--- config.mk ---
export PLATFORM = ihp-sg13g2
export DESIGN_NAME = spi_peripheral
export DESIGN_NICKNAME = d
export VERILOG_FILES = /design/src/rtl/spi_pkg.sv /design/src/rtl/spi_sync_edge.sv /design/src/rtl/spi_peripheral.sv
export SDC_FILE = /design/constraint.sdc
export NUM_CORES = 1
export LEC_CHECK = 0
export BUFFER_PORTS_ARGS = -buffer_cell sg13g2_buf_2
export CAP_MARGIN = 0
export CORE_ASPECT_RATIO = 1.1
export CORE_UTILIZATION = 40
export CTS_CLUSTER_SIZE = 6
export DETAILED_ROUTE_END_ITERATION = 6
export SLEW_MARGIN = 20
export SYNTH_ARGS = -nofsm -noshare
export SYNTH_HDL_FRONTEND = slang
export SYNTH_HIERARCHICAL = 1
export SYNTH_SLANG_ARGS = --single-unit
export TNS_END_PERCENT = 30
--- constraint.sdc ---
create_clock -name i_clk -period 1.3 [get_ports i_clk]
set_clock_uncertainty 0.2 [all_clocks]
set_input_delay 0.26 -clock i_clk [delete_from_list [all_inputs] [get_ports i_clk]]
set_output_delay 0.26 -clock i_clk [all_outputs]
set_load 0.05 [all_outputs]
--- src/rtl/spi_pkg.sv ---
// Shared SPI definitions: mode constants, default sizes and peripheral state encoding.
package spi_pkg;

    // Mode 0: sclk idles low, data sampled on the rising edge.
    localparam int unsigned SPI_CPOL          = 0;
    localparam int unsigned SPI_CPHA          = 0;
    localparam int unsigned SPI_DEFAULT_WIDTH = 8;
    localparam int unsigned SPI_DEFAULT_SYNC  = 2;

    typedef enum logic {
        ST_IDLE   = 1'b0,
        ST_ACTIVE = 1'b1
    } spi_state_e;

endpackage

--- src/rtl/spi_sync_edge.sv ---
// N-stage synchronizer followed by one edge-detect flop.
// Ports:
//   i_clk, i_rst_n : system clock, async active-low reset
//   i_d            : asynchronous input
//   o_level        : synchronized level (last synchronizer stage)
//   o_rise_c       : combinational one-cycle pulse on a synchronized rising edge
//   o_fall_c       : combinational one-cycle pulse on a synchronized falling edge
module spi_sync_edge #(
    parameter int unsigned N        = 2,
    parameter logic        IDLE_VAL = 1'b0
) (
    input  logic i_clk,
    input  logic i_rst_n,
    input  logic i_d,
    output logic o_level,
    output logic o_rise_c,
    output logic o_fall_c
);

    logic [N-1:0] r_sync;
    logic         r_prev;

    // Shift chain; reset to the line's idle level so reset release creates no edge.
    always_ff @(posedge i_clk or negedge i_rst_n) begin
        if (!i_rst_n) begin
            r_sync <= {N{IDLE_VAL}};
            r_prev <= IDLE_VAL;
        end else begin
            r_sync <= (r_sync << 1) | N'(i_d);
            r_prev <= r_sync[N-1];
        end
    end

    assign o_level  = r_sync[N-1];
    assign o_rise_c = r_sync[N-1] & ~r_prev;
    assign o_fall_c = ~r_sync[N-1] & r_prev;

endmodule

--- src/rtl/spi_peripheral.sv ---
// SPI mode-0 peripheral with a one-word transmit holding register.
// Ports:
//   i_clk, i_rst_n          : system clock, async active-low reset
//   i_sclk, i_cs_n, i_mosi  : external SPI lines (asynchronous)
//   o_miso, o_miso_oe       : serial out and its output enable
//   i_tx_data/i_tx_valid    : word offered to the holding register
//   o_tx_ready              : holding register empty
//   o_rx_data/o_rx_valid    : last received word and its update pulse
//   o_tx_underrun           : a load found the holding register empty
//   o_frame_error           : cs_n rose in the middle of a word
module spi_peripheral
    import spi_pkg::*;
#(
    parameter int unsigned WIDTH       = SPI_DEFAULT_WIDTH,
    parameter int unsigned SYNC_STAGES = SPI_DEFAULT_SYNC
) (
    input  logic             i_clk,
    input  logic             i_rst_n,
    input  logic             i_sclk,
    input  logic             i_cs_n,
    input  logic             i_mosi,
    output logic             o_miso,
    output logic             o_miso_oe,
    input  logic [WIDTH-1:0] i_tx_data,
    input  logic             i_tx_valid,
    output logic             o_tx_ready,
    output logic [WIDTH-1:0] o_rx_data,
    output logic             o_rx_valid,
    output logic             o_tx_underrun,
    output logic             o_frame_error
);

    localparam int unsigned CNT_W = $clog2(WIDTH + 1);

    logic w_sclk_level_unused, w_sclk_rise, w_sclk_fall;
    logic w_cs_level, w_cs_rise, w_cs_fall;
    logic w_mosi, w_mosi_rise_unused, w_mosi_fall_unused;

    spi_sync_edge #(.N(SYNC_STAGES), .IDLE_VAL(1'b0)) u_sync_sclk (
        .i_clk(i_clk), .i_rst_n(i_rst_n), .i_d(i_sclk),
        .o_level(w_sclk_level_unused), .o_rise_c(w_sclk_rise), .o_fall_c(w_sclk_fall)
    );
    spi_sync_edge #(.N(SYNC_STAGES), .IDLE_VAL(1'b1)) u_sync_cs (
        .i_clk(i_clk), .i_rst_n(i_rst_n), .i_d(i_cs_n),
        .o_level(w_cs_level), .o_rise_c(w_cs_rise), .o_fall_c(w_cs_fall)
    );
    spi_sync_edge #(.N(SYNC_STAGES), .IDLE_VAL(1'b0)) u_sync_mosi (
        .i_clk(i_clk), .i_rst_n(i_rst_n), .i_d(i_mosi),
        .o_level(w_mosi), .o_rise_c(w_mosi_rise_unused), .o_fall_c(w_mosi_fall_unused)
    );

    spi_state_e       r_state, w_state_next;
    logic [CNT_W-1:0] r_cnt;
    logic [WIDTH-1:0] r_shift_rx, r_shift_tx, r_hold, r_rx_data;
    logic             r_hold_empty, r_load_pend, r_rx_pend;
    logic             r_rx_valid, r_tx_underrun, r_frame_error;

    logic w_enter, w_exit, w_sample, w_fall, w_load, w_shift, w_ferr, w_word_done;

    assign w_word_done = (r_cnt == CNT_W'(WIDTH));

    // State register.
    always_ff @(posedge i_clk or negedge i_rst_n) begin
        if (!i_rst_n) r_state <= ST_IDLE;
        else          r_state <= w_state_next;
    end

    // Next-state logic.
    always_comb begin
        w_state_next = r_state;
        case (r_state)
            ST_IDLE:   if (w_cs_fall) w_state_next = ST_ACTIVE;
            ST_ACTIVE: if (w_cs_rise) w_state_next = ST_IDLE;
            default:   w_state_next = ST_IDLE;
        endcase
    end

    // Control decode; a cs_n rise masks any coincident sclk edge.
    always_comb begin
        w_enter  = 1'b0;
        w_exit   = 1'b0;
        w_sample = 1'b0;
        w_fall   = 1'b0;
        w_ferr   = 1'b0;
        case (r_state)
            ST_IDLE: w_enter = w_cs_fall;
            ST_ACTIVE: begin
                if (w_cs_rise) begin
                    w_exit = 1'b1;
                    w_ferr = (r_cnt != '0) && !w_word_done;
                end else begin
                    w_sample = w_sclk_rise;
                    w_fall   = w_sclk_fall;
                end
            end
            default: ;
        endcase
        // The first fall after a completed word reloads instead of shifting.
        w_load  = w_enter | (w_fall & r_load_pend);
        w_shift = w_fall & ~r_load_pend;
    end

    // Receive path: bit counter, shift register and word delivery.
    always_ff @(posedge i_clk or negedge i_rst_n) begin
        if (!i_rst_n) begin
            r_cnt       <= '0;
            r_shift_rx  <= '0;
            r_rx_data   <= '0;
            r_rx_pend   <= 1'b0;
            r_rx_valid  <= 1'b0;
            r_load_pend <= 1'b0;
        end else begin
            r_rx_pend  <= 1'b0;
            r_rx_valid <= r_rx_pend;
            if (w_word_done) begin
                r_cnt     <= '0;
                r_rx_data <= r_shift_rx;
                r_rx_pend <= 1'b1;
            end else if (w_enter || w_exit) begin
                r_cnt <= '0;
            end else if (w_sample) begin
                r_cnt <= r_cnt + CNT_W'(1);
            end
            if (w_sample) r_shift_rx <= (r_shift_rx << 1) | WIDTH'(w_mosi);
            if (w_enter || w_exit)  r_load_pend <= 1'b0;
            else if (w_word_done)   r_load_pend <= 1'b1;
            else if (w_load)        r_load_pend <= 1'b0;
        end
    end

    // Transmit path: holding register and output shifter.
    always_ff @(posedge i_clk or negedge i_rst_n) begin
        if (!i_rst_n) begin
            r_hold        <= '0;
            r_hold_empty  <= 1'b1;
            r_shift_tx    <= '0;
            r_tx_underrun <= 1'b0;
            r_frame_error <= 1'b0;
        end else begin
            r_tx_underrun <= w_load & r_hold_empty;
            r_frame_error <= w_ferr;
            if (w_load)       r_shift_tx <= r_hold_empty ? '0 : r_hold;
            else if (w_shift) r_shift_tx <= r_shift_tx << 1;
            // An accept can only happen when empty, so a coincident load underruns first.
            if (i_tx_valid && r_hold_empty) begin
                r_hold       <= i_tx_data;
                r_hold_empty <= 1'b0;
            end else if (w_load && !r_hold_empty) begin
                r_hold_empty <= 1'b1;
            end
        end
    end

    assign o_miso        = (r_state == ST_ACTIVE) & r_shift_tx[WIDTH-1];
    assign o_miso_oe     = ~w_cs_level;
    assign o_tx_ready    = r_hold_empty;
    assign o_rx_data     = r_rx_data;
    assign o_rx_valid    = r_rx_valid;
    assign o_tx_underrun = r_tx_underrun;
    assign o_frame_error = r_frame_error;

endmodule

==> out/qor.yml, run 1 <==
logic_synthesis:
  syn_inst: 150
  syn_avg_cell_area_um2: 25.3
  yosysWarnings: 6
  syn_area_um2: 3800
  syn_nets: 164
routing:
  drt-pass1-iter-count: 5
  wl_per_cell_um: 24.2
  viasPerCell: 5.81
  vias: 1249
  drc: 0
  first_iter_violations: 53
  wl_um: 5200
  antenna_left: 0
clock_tree:
  clock_latency_ps: 230
  root_buffer: "buf_4"
  cts_tree: "done"
  cts_sinks: 51
  clock_path_buffers: 2
  path_clk_slew_ps: 50
  numCtsBuffers: 9
  htreeDepth: 3
placement:
  port_buffers: 27
  postPlaceCellArea_um2: 4130
  place_congestion: 0.504
  dp_hpwl_um: 3860
final_layout:
  final_nets: 226
  seq_area_um2: 2500
  n_antenna_cell: 0
  syn_to_final_growth_pct: 18.5
  drive_above_1_share_pct: 28.4
  multi_input_area_um2: 1180
  fillers: 507
  fin_area_um2: 4500
power:
  power_per_cell_area_nw_per_um2: 885
  power_mw: 3.98
  irDropWorstVdd_v: 0.00857
  p_leak_nw: 313
setup_path:
  worstPathCellList: "nor2b_2 -> nor2b_2 -> nor2_2 -> buf_2 -> mux2_1 -> mux2_2"
  crit_required_ps: 1220
  worstPathArrival_ps: 1160
  cp-start-kind: "flip-flop"
  crit_start: "u_sync_cs/r_sync[1]$_DFF_PN1_"
  critPathCaptureType: "flip-flop"
  crit_top_cell: "nor2b_2"
  cp_max_fo: 8
  rr_startpoint: "u_sync_cs/r_sync[1]$_DFF_PN1_"
  critPathKind: "reg -> reg"
  critPathSlowestCell: "dfrbpq_2"
  rrSetupSlack_ps: 60
  rr_worst_depth: 6
  critPathMaxStageDelay_ps: 210
  r2r_end: "r_shift_tx[3]$_DFFE_PN0P_"
  setup.worst_path.end: "r_shift_tx[3]$_DFFE_PN0P_"
global_route:
  grt_max_degree: 9
  overflow: 0
  antenna_found_initial: 0
  gr-usage-all-layers_pct: 4.40
  grt_pass1_vias: 1371
  grt_pass1_wl_um: 8490
die:
  num_tap_cells: 0
  start_util_pct: 41.9
  num_rows: 26
  die_area_um2: 17500
  die_y_um: 137
  io_pins: 28
  die_w_um: 128
  core-area_um2: 9060
outcome:
  status: "finished, final reports clean"
timing:
  min_period_over_period_pct: 95.1
  worst_pin_slew_ps: 216
  fin_tns_setup_ps: 0
  slew_viol_final: 0
  rsz0062_at_grt: "no"
  setup_viol: 0
  drv_fanout: 0
  finalHoldViolations: 0
  fmax_mhz: 809
  fin_hold_ws_ps: 6.63
  fin_crit_ps: 1240
  slew_headroom_pct: 91.4
worst_hold_path:
  hold_path_class: "reg -> reg"
run:
  maxCapViolations: 0
[worst min path at each step]
stage,from,to,slack [ps],cells after the start
finish,u_sync_sclk/r_sync[0]$_DFF_PN0_,u_sync_sclk/r_sync[1]$_DFF_PN0_,7,0
CTS,i_tx_data[4],r_hold[4]$_DFFE_PN0P_,0.05,2
detailed placement,r_rx_pend$_DFF_PN0_,o_rx_valid$_DFF_PN0_,-20,0
global placement,u_sync_cs/r_sync[0]$_DFF_PN1_,u_sync_cs/r_sync[1]$_DFF_PN1_,-10,0
global route,i_tx_data[7],r_hold[7]$_DFFE_PN0P_,4,2
floorplan,r_rx_pend$_DFF_PN0_,o_rx_valid$_DFF_PN0_,-20,0
[layout make-up]
class                      instances  area share, %
sequential                        51           55.6
multi-input combinational         86           26.3
timing repair buffer              56           13.6
clock buffer                       9           2.90
inverter                           8          0.968
clock inverter                     5          0.605
[repair_timing]
item                                    CTS  global route
endpoints found under the setup margin    0             6
hold endpoints to repair                  8             5
resized for setup                         0             1
hold buffers                              8             5
setup buffers                             0             0
[layer usage]
layer | vias to the layer above | wire length (um) | GRT usage (%)
Metal5 | - | 0 | 0
Metal4 | 0 | 102 | 0
Metal3 | 16 | 2240 | 6.92
Metal2 | 553 | 2850 | 11.1
Metal1 | 680 | - | -
[state kept, by name, indices dropped and copies added (netlist names), 2 cells and up]
| name | cells |
|---|---|
| o_rx_data | 8 |
| r_hold | 8 |
| r_shift_rx | 8 |
| r_shift_tx | 8 |
| r_cnt | 4 |
| u_sync_cs/r_sync | 2 |
| u_sync_mosi/r_sync | 2 |
| u_sync_sclk/r_sync | 2 |
[worst max-delay path: cells and delay by family, from the launching register on]
family	cells	cell delay [ps]
muxes	2	290
and+or+nand+nor	3	320
buffers and inverters	1	130
DFF	1	210
[where the power goes]
| group | internal, mW | total [mW] | switching [mW] |
|---|---|---|---|
| clock | 0.267 | 0.601 | 0.334 |
| combinational | 0.386 | 0.625 | 0.239 |
| sequential | 2.60 | 2.76 | 0.154 |
[placed cells by master, fill, tap and decap left out, drive strengths merged]
master       count
dfrbpq          51
nor2b            9
o21ai            4
mux2            38
or3              1
xor2             1
and2             9
dlygate4sd3     13
xnor2            1
nor2             5
nor3             4
nand4            2
nand3            1
a21oi            2
nor4             1
nand2            4
a21o             3
inv             13
nand2b           1
buf             52
[per-stage QoR]
step	setup slack, ps	util [%]	std cells
floorplan	142	-	150
global placement	108	45.6	188
detailed placement	56.4	45.6	188
CTS	48.3	48.7	210
global route	1.65	49.7	215
finish	63.4	49.7	215
Note: power is estimated with default switching activity, not from simulation.
==> inputs of run 2 (changes only) <==
Settings changed: MAX_ROUTING_LAYER set to Metal4, TNS_END_PERCENT 30 to 100.
==> out/qor.yml, run 2 (same netlist as run 1, synthesis figures left out) <==
die:
  num_tap_cells: 0  # unchanged
  die_y_um: 137  # unchanged
  io_pins: 28  # unchanged
  die_area_um2: 17500  # unchanged
  num_rows: 26  # unchanged
  die_w_um: 128  # unchanged
  start_util_pct: 41.9  # unchanged
  core-area_um2: 9060  # unchanged
clock_tree:
  cts_sinks: 51  # unchanged
  clock_latency_ps: 230  # about the same
  numCtsBuffers: 9  # unchanged
  clock_path_buffers: 2  # unchanged
  htreeDepth: 3  # unchanged
  root_buffer: "buf_4"  # unchanged
  path_clk_slew_ps: 50  # about the same
  cts_tree: "done"  # unchanged
timing:
  slew_viol_final: 0  # unchanged
  rsz0062_at_grt: "no"  # unchanged
  worst_pin_slew_ps: 216  # about the same
  finalHoldViolations: 0  # unchanged
  fin_hold_ws_ps: 5.04  # was 6.63 ps
  worst_slack_ps: 66.9  # was 63.4 ps
  fin_crit_ps: 1230  # was 1240 ps
  setup_viol: 0  # unchanged
  slew_headroom_pct: 91.4  # about the same
  fin_tns_setup_ps: 0  # unchanged
  min_period_over_period_pct: 94.9  # was 95.1%
  fmax_mhz: 811  # was 809 MHz
  drv_fanout: 0  # unchanged
routing:
  dr_wl_metal4_um: 97  # was 102 um
  viasPerCell: 5.76  # was 5.81
  first_iter_violations: 53  # unchanged
  wl_metal3_um: 2210  # was 2240 um
  drc: 0  # unchanged
  drt-pass1-iter-count: 4  # was 5
  wl_um: 5180  # was 5200 um
  metal2_length_um: 2880  # was 2850 um
  antenna_left: 0  # unchanged
  wl_per_cell_um: 24.1  # was 24.2 um
  vias: 1239  # was 1,249
setup_path:
  crit_family: "multiplexers"  # was simple AND/OR/NAND/NOR gates
  worstPathCellList: "nor2b_2 -> nor2b_2 -> nor2_2 -> buf_2 -> mux2_1 -> mux2_2"  # unchanged
  crit_required_ps: 1220  # about the same
  cp-start-kind: "flip-flop"  # unchanged
  crit_top_cell: "nor2b_2"  # unchanged
  critPathCaptureType: "flip-flop"  # unchanged
  path_buf_inv: 1  # unchanged
  critPathSlowestCell: "dfrbpq_2"  # unchanged
  critPathMaxStageDelay_ps: 200  # was 210 ps
  rr_worst_depth: 6  # unchanged
  cp_max_fo: 8  # unchanged
  critPathKind: "reg -> reg"  # unchanged
  cp.depth: 6  # unchanged
  worstPathArrival_ps: 1150  # was 1160 ps
power:
  power_per_cell_area_nw_per_um2: 885  # about the same
  irDropWorstVdd_v: 0.00856  # was 0.00857 V
  p_leak_nw: 313  # unchanged
  power_mw: 3.98  # about the same
final_layout:
  n_antenna_cell: 0  # unchanged
  multi_input_area_um2: 1180  # unchanged
  final_common_cell: "dfrbpq_1"  # unchanged
  syn_to_final_growth_pct: 18.5  # unchanged
  seq_area_um2: 2500  # unchanged
  fin_area_um2: 4500  # unchanged
  drive_above_1_share_pct: 28.4  # unchanged
  fillers: 507  # unchanged
  final_nets: 226  # unchanged
  layout_common_cells: "50 x dfrbpq_1, 32 x buf_2, 30 x mux2_1"  # unchanged
run:
  maxCapViolations: 0  # unchanged
worst_hold_path:
  holdPathStages: 0  # unchanged
  hold_path_class: "reg -> reg"  # unchanged
global_route:
  gr-usage-all-layers_pct: 6.08  # was 4.40%
  grt_pass1_vias: 1386  # was 1,371
  grt_max_degree: 9  # unchanged
  antenna_found_initial: 0  # unchanged
  overflow: 0  # unchanged
  grt_pass1_wl_um: 8530  # was 8490 um
placement:
  postPlaceCellArea_um2: 4130  # unchanged
  port_buffers: 27  # unchanged
  place_congestion: 0.625  # was 0.504
  place_ws_ps: 56.4  # unchanged
  dp_hpwl_um: 3860  # unchanged
outcome:
  status: "finished, final reports clean"  # unchanged
run 2: final cells by class:
type	instances	area share [%]
Sequential cell	51	55.6
Clock inverter	5	0.605
Multi-Input combinational cell	86	26.3
Inverter	8	0.968
Clock buffer	9	2.90
Timing Repair Buffer	56	13.6
run 2: stage by stage:
| step | util (%) | cells |
|---|---|---|
| after global placement | 45.6 | 188 |
| final | 49.7 | 215 |
| after CTS | 48.7 | 210 |
| after floorplan | - | 150 |
| after detailed placement | 45.6 | 188 |
| after global routing | 49.7 | 215 |
run 2: worst paths after layout:
path / from / endpoint / slack, ps
setup / recovery: u_sync_cs/r_sync[1]$_DFF_PN1_ / r_shift_tx[3]$_DFFE_PN0P_ / 70
hold reg to reg: u_sync_sclk/r_sync[0]$_DFF_PN0_ / u_sync_sclk/r_sync[1]$_DFF_PN0_ / 5
hold / removal: u_sync_sclk/r_sync[0]$_DFF_PN0_ / u_sync_sclk/r_sync[1]$_DFF_PN0_ / 5
min in group asynchronous: i_rst_n / r_shift_rx[2]$_DFFE_PN0P_ / 60
max in group asynchronous: i_rst_n / u_sync_cs/r_prev$_DFF_PN1_ / 530
setup reg to reg: u_sync_cs/r_sync[1]$_DFF_PN1_ / r_shift_tx[3]$_DFFE_PN0P_ / 70
run 2: power breakdown:
group	total, mW	switching (mW)	internal (mW)
Sequential	2.76	0.153	2.60
Combinational	0.626	0.240	0.386
Clock	0.600	0.333	0.267
Total	3.98	0.726	3.26
run 2: worst register-to-register path, stage delays in order (launching register included):
cell      delay, ps
dfrbpq_2        200
nor2b_2          90
nor2b_2          90
nor2_2           70
buf_2           150
mux2_1          190
mux2_2          140
run 2: metal layers:
| layer | vias up | GRT usage (%) | share of wire [%] |
|---|---|---|---|
| Metal3 | 11 | 6.92 | 43 |
| Metal5 | - | - | 0 |
| Metal4 | 0 | 0 | 1.9 |
| Metal2 | 547 | 11.1 | 55 |
| Metal1 | 681 | - | - |
run 2: repair_timing:
item,4_1_cts,5_1_grt
setup buffers,0,0
resized for setup,0,1
endpoints found under the setup margin,0,6
hold buffers,8,5
endpoints found under the hold margin,8,5
==> inputs of run 3 (changes only) <==
Settings changed: ABC_AREA set to 1.
==> out/qor.yml, run 3 <==
setup_path:
  worstPathCellList: "nand2_1 -> inv_1 -> buf_2"  # was nor2b_2 -> nor2b_2 -> nor2_2 -> buf_2 -> mux2_1 -> mux2_2
  rrSetupSlack_ps: 120  # was 70 ps
  critPathSlowestCell: "dfrbpq_1"  # was dfrbpq_2
  rr_worst_depth: 6  # unchanged
  crit_required_ps: 840  # was 1220 ps
  r2r_end: "r_shift_rx[5]$_DFFE_PN0P_"  # was r_shift_tx[3]$_DFFE_PN0P_
  crit_family: "flip-flops"  # was multiplexers
  critPathMaxStageDelay_ps: 260  # was 200 ps
  rr_startpoint: "u_sync_cs/r_sync[1]$_DFF_PN1_"  # unchanged
  cp-start-kind: "flip-flop"  # unchanged
  worstPathArrival_ps: 740  # was 1150 ps
  path_buf_inv: 2  # was 1
  critPathKind: "reg -> out"  # was reg -> reg
  cp_max_fo: 5  # was 8
  critPathCaptureType: "output port"  # was flip-flop
die:
  die_area_um2: 17700  # was 17,500 um^2
  num_rows: 26  # unchanged
  start_util_pct: 42.1  # was 41.9%
  io_pins: 28  # unchanged
  die_y_um: 138  # was 137 um
  num_tap_cells: 0  # unchanged
  die_w_um: 128  # about the same
  core-area_um2: 9100  # was 9060 um^2
clock_tree:
  clock_latency_ps: 230  # about the same
  cts_sinks: 51  # unchanged
  numCtsBuffers: 9  # unchanged
  path_clk_slew_ps: 50  # about the same
  htreeDepth: 3  # unchanged
  clock_path_buffers: 2  # unchanged
  root_buffer: "buf_4"  # unchanged
  cts_tree: "done"  # unchanged
timing:
  fin_crit_ps: 1200  # was 1230 ps
  fin_hold_ws_ps: -1.69  # was 5.04 ps
  slew_viol_final: 0  # unchanged
  drv_fanout: 0  # unchanged
  slew_headroom_pct: 93.4  # was 91.4%
  min_period_over_period_pct: 92.0  # was 94.9%
  worst_pin_slew_ps: 164  # was 216 ps
  fin_tns_setup_ps: 0  # unchanged
  rsz0062_at_grt: "no"  # unchanged
  finalHoldViolations: 1  # was 0
  fmax_mhz: 837  # was 811 MHz
  setup_viol: 0  # unchanged
global_route:
  use_metal2_pct: 11.2  # was 11.1%
  antenna_found_initial: 0  # unchanged
  grt_max_degree: 9  # unchanged
  overflow: 0  # unchanged
  grt_use_metal4_pct: 0.103  # was 0%
  gr-usage-all-layers_pct: 6.28  # was 6.08%
  grt_pass1_wl_um: 9000  # was 8530 um
  grt_pass1_vias: 1534  # was 1,386
  grt-busiest-layer: "Metal2"  # unchanged
  grtUsagemetal3_pct: 7.33  # was 6.92%
final_layout:
  drive_above_1_share_pct: 27.3  # was 28.4%
  fin_cells: 256  # was 215
  syn_to_final_growth_pct: 17.1  # was 18.5%
  final_nets: 267  # was 226
  final_common_cell: "dfrbpq_1"  # unchanged
  fillers: 533  # was 507
  n_antenna_cell: 0  # unchanged
  layout_common_cells: "51 x dfrbpq_1, 36 x buf_2, 22 x nand2_1"  # was 50 x dfrbpq_1, 32 x buf_2, 30 x mux2_1
routing:
  antenna_left: 0  # unchanged
  drc: 0  # unchanged
  wl_per_cell_um: 21.4  # was 24.1 um
  vias: 1409  # was 1,239
  wl_um: 5470  # was 5180 um
  viasPerCell: 5.50  # was 5.76
  first_iter_violations: 63  # was 53
  drt-pass1-iter-count: 4  # unchanged
outcome:
  status: "finished, violations left"  # was finished, final reports clean
  violations: "negative hold slack"
power:
  p_leak_nw: 311  # was 313 nW
  power_mw: 3.92  # was 3.98 mW
  irDropWorstVdd_v: 0.00896  # was 0.00856 V
  power_per_cell_area_nw_per_um2: 874  # was 885 nW/um^2
logic_synthesis:
  syn_area_um2: 3830  # was 3800 um^2
  yosysWarnings: 6  # unchanged
  syn_nets: 204  # was 164
  syn_avg_cell_area_um2: 20.2  # was 25.3 um^2
  syn_inst: 190  # was 150
run:
  maxCapViolations: 0  # unchanged
worst_hold_path:
  hold_path_class: "reg -> reg"  # unchanged
  min_from: "u_sync_sclk/r_sync[0]$_DFF_PN0_"  # unchanged
  min_to: "u_sync_sclk/r_sync[1]$_DFF_PN0_"  # unchanged
  holdPathStages: 0  # unchanged
placement:
  port_buffers: 27  # unchanged
  dp_hpwl_um: 3950  # was 3860 um
  place_inst: 228  # was 188
  place_congestion: 0.596  # was 0.625
[run 3: cell type report]
type,instances,area (um^2),share of cell area (%)
inverter,22,143,3.20
multi-input combinational,109,1060,23.5
timing repair buffer,60,630,14.0
clock buffer,9,131,2.91
sequential,51,2500,55.7
clock inverter,5,27.2,0.607
[run 3: worst max path at each step]
stage,end,cells past startpoint,from,slack (ps)
4_1_cts,o_rx_data[5]$_DFFE_PN0P_,4,r_cnt[0]$_DFFE_PN0P_,70
3_3_place_gp,o_rx_data[1]$_DFFE_PN0P_,4,r_cnt[0]$_DFFE_PN0P_,110
6_report,o_miso,3,r_state$_DFF_PN0_,100
3_5_place_dp,o_rx_data[2]$_DFFE_PN0P_,4,r_cnt[0]$_DFFE_PN0P_,110
2_1_floorplan,r_shift_tx[6]$_DFFE_PN0P_,7,u_sync_cs/r_sync[1]$_DFF_PN1_,270
5_1_grt,r_shift_tx[7]$_DFFE_PN0P_,7,u_sync_cs/r_sync[1]$_DFF_PN1_,4
[run 3: metrics by stage]
step | utilization [%] | setup slack [ps] | cell area (um^2)
2_1_floorplan | - | 267 | 3830
3_3_place_gp | 45.3 | 112 | 4120
3_5_place_dp | 45.3 | 109 | 4120
4_1_cts | 48.1 | 65.4 | 4380
5_1_grt | 49.3 | 4.42 | 4490
6_report | 49.3 | 105 | 4490
[run 3: per-layer routing]
layer,vias to the layer above,wire length (um),share of wire (%)
Metal2,608,3030,55
Metal1,789,-,-
Metal5,-,0,0
Metal3,12,2380,44
Metal4,0,54,0.99
[run 3: report_power, final]
| group | total [mW] | switching, mW | internal (mW) |
|---|---|---|---|
| clock | 0.602 | 0.335 | 0.267 |
| combinational | 0.548 | 0.298 | 0.250 |
| sequential | 2.77 | 0.143 | 2.63 |
| total | 3.92 | 0.777 | 3.14 |
[run 3: timing repair]
item | 4_1_cts | 5_1_grt
resized for setup | 0 | 2
setup endpoints to repair | 0 | 6
setup buffers | 0 | 4
hold endpoints to repair | 6 | 4
hold buffers | 6 | 4
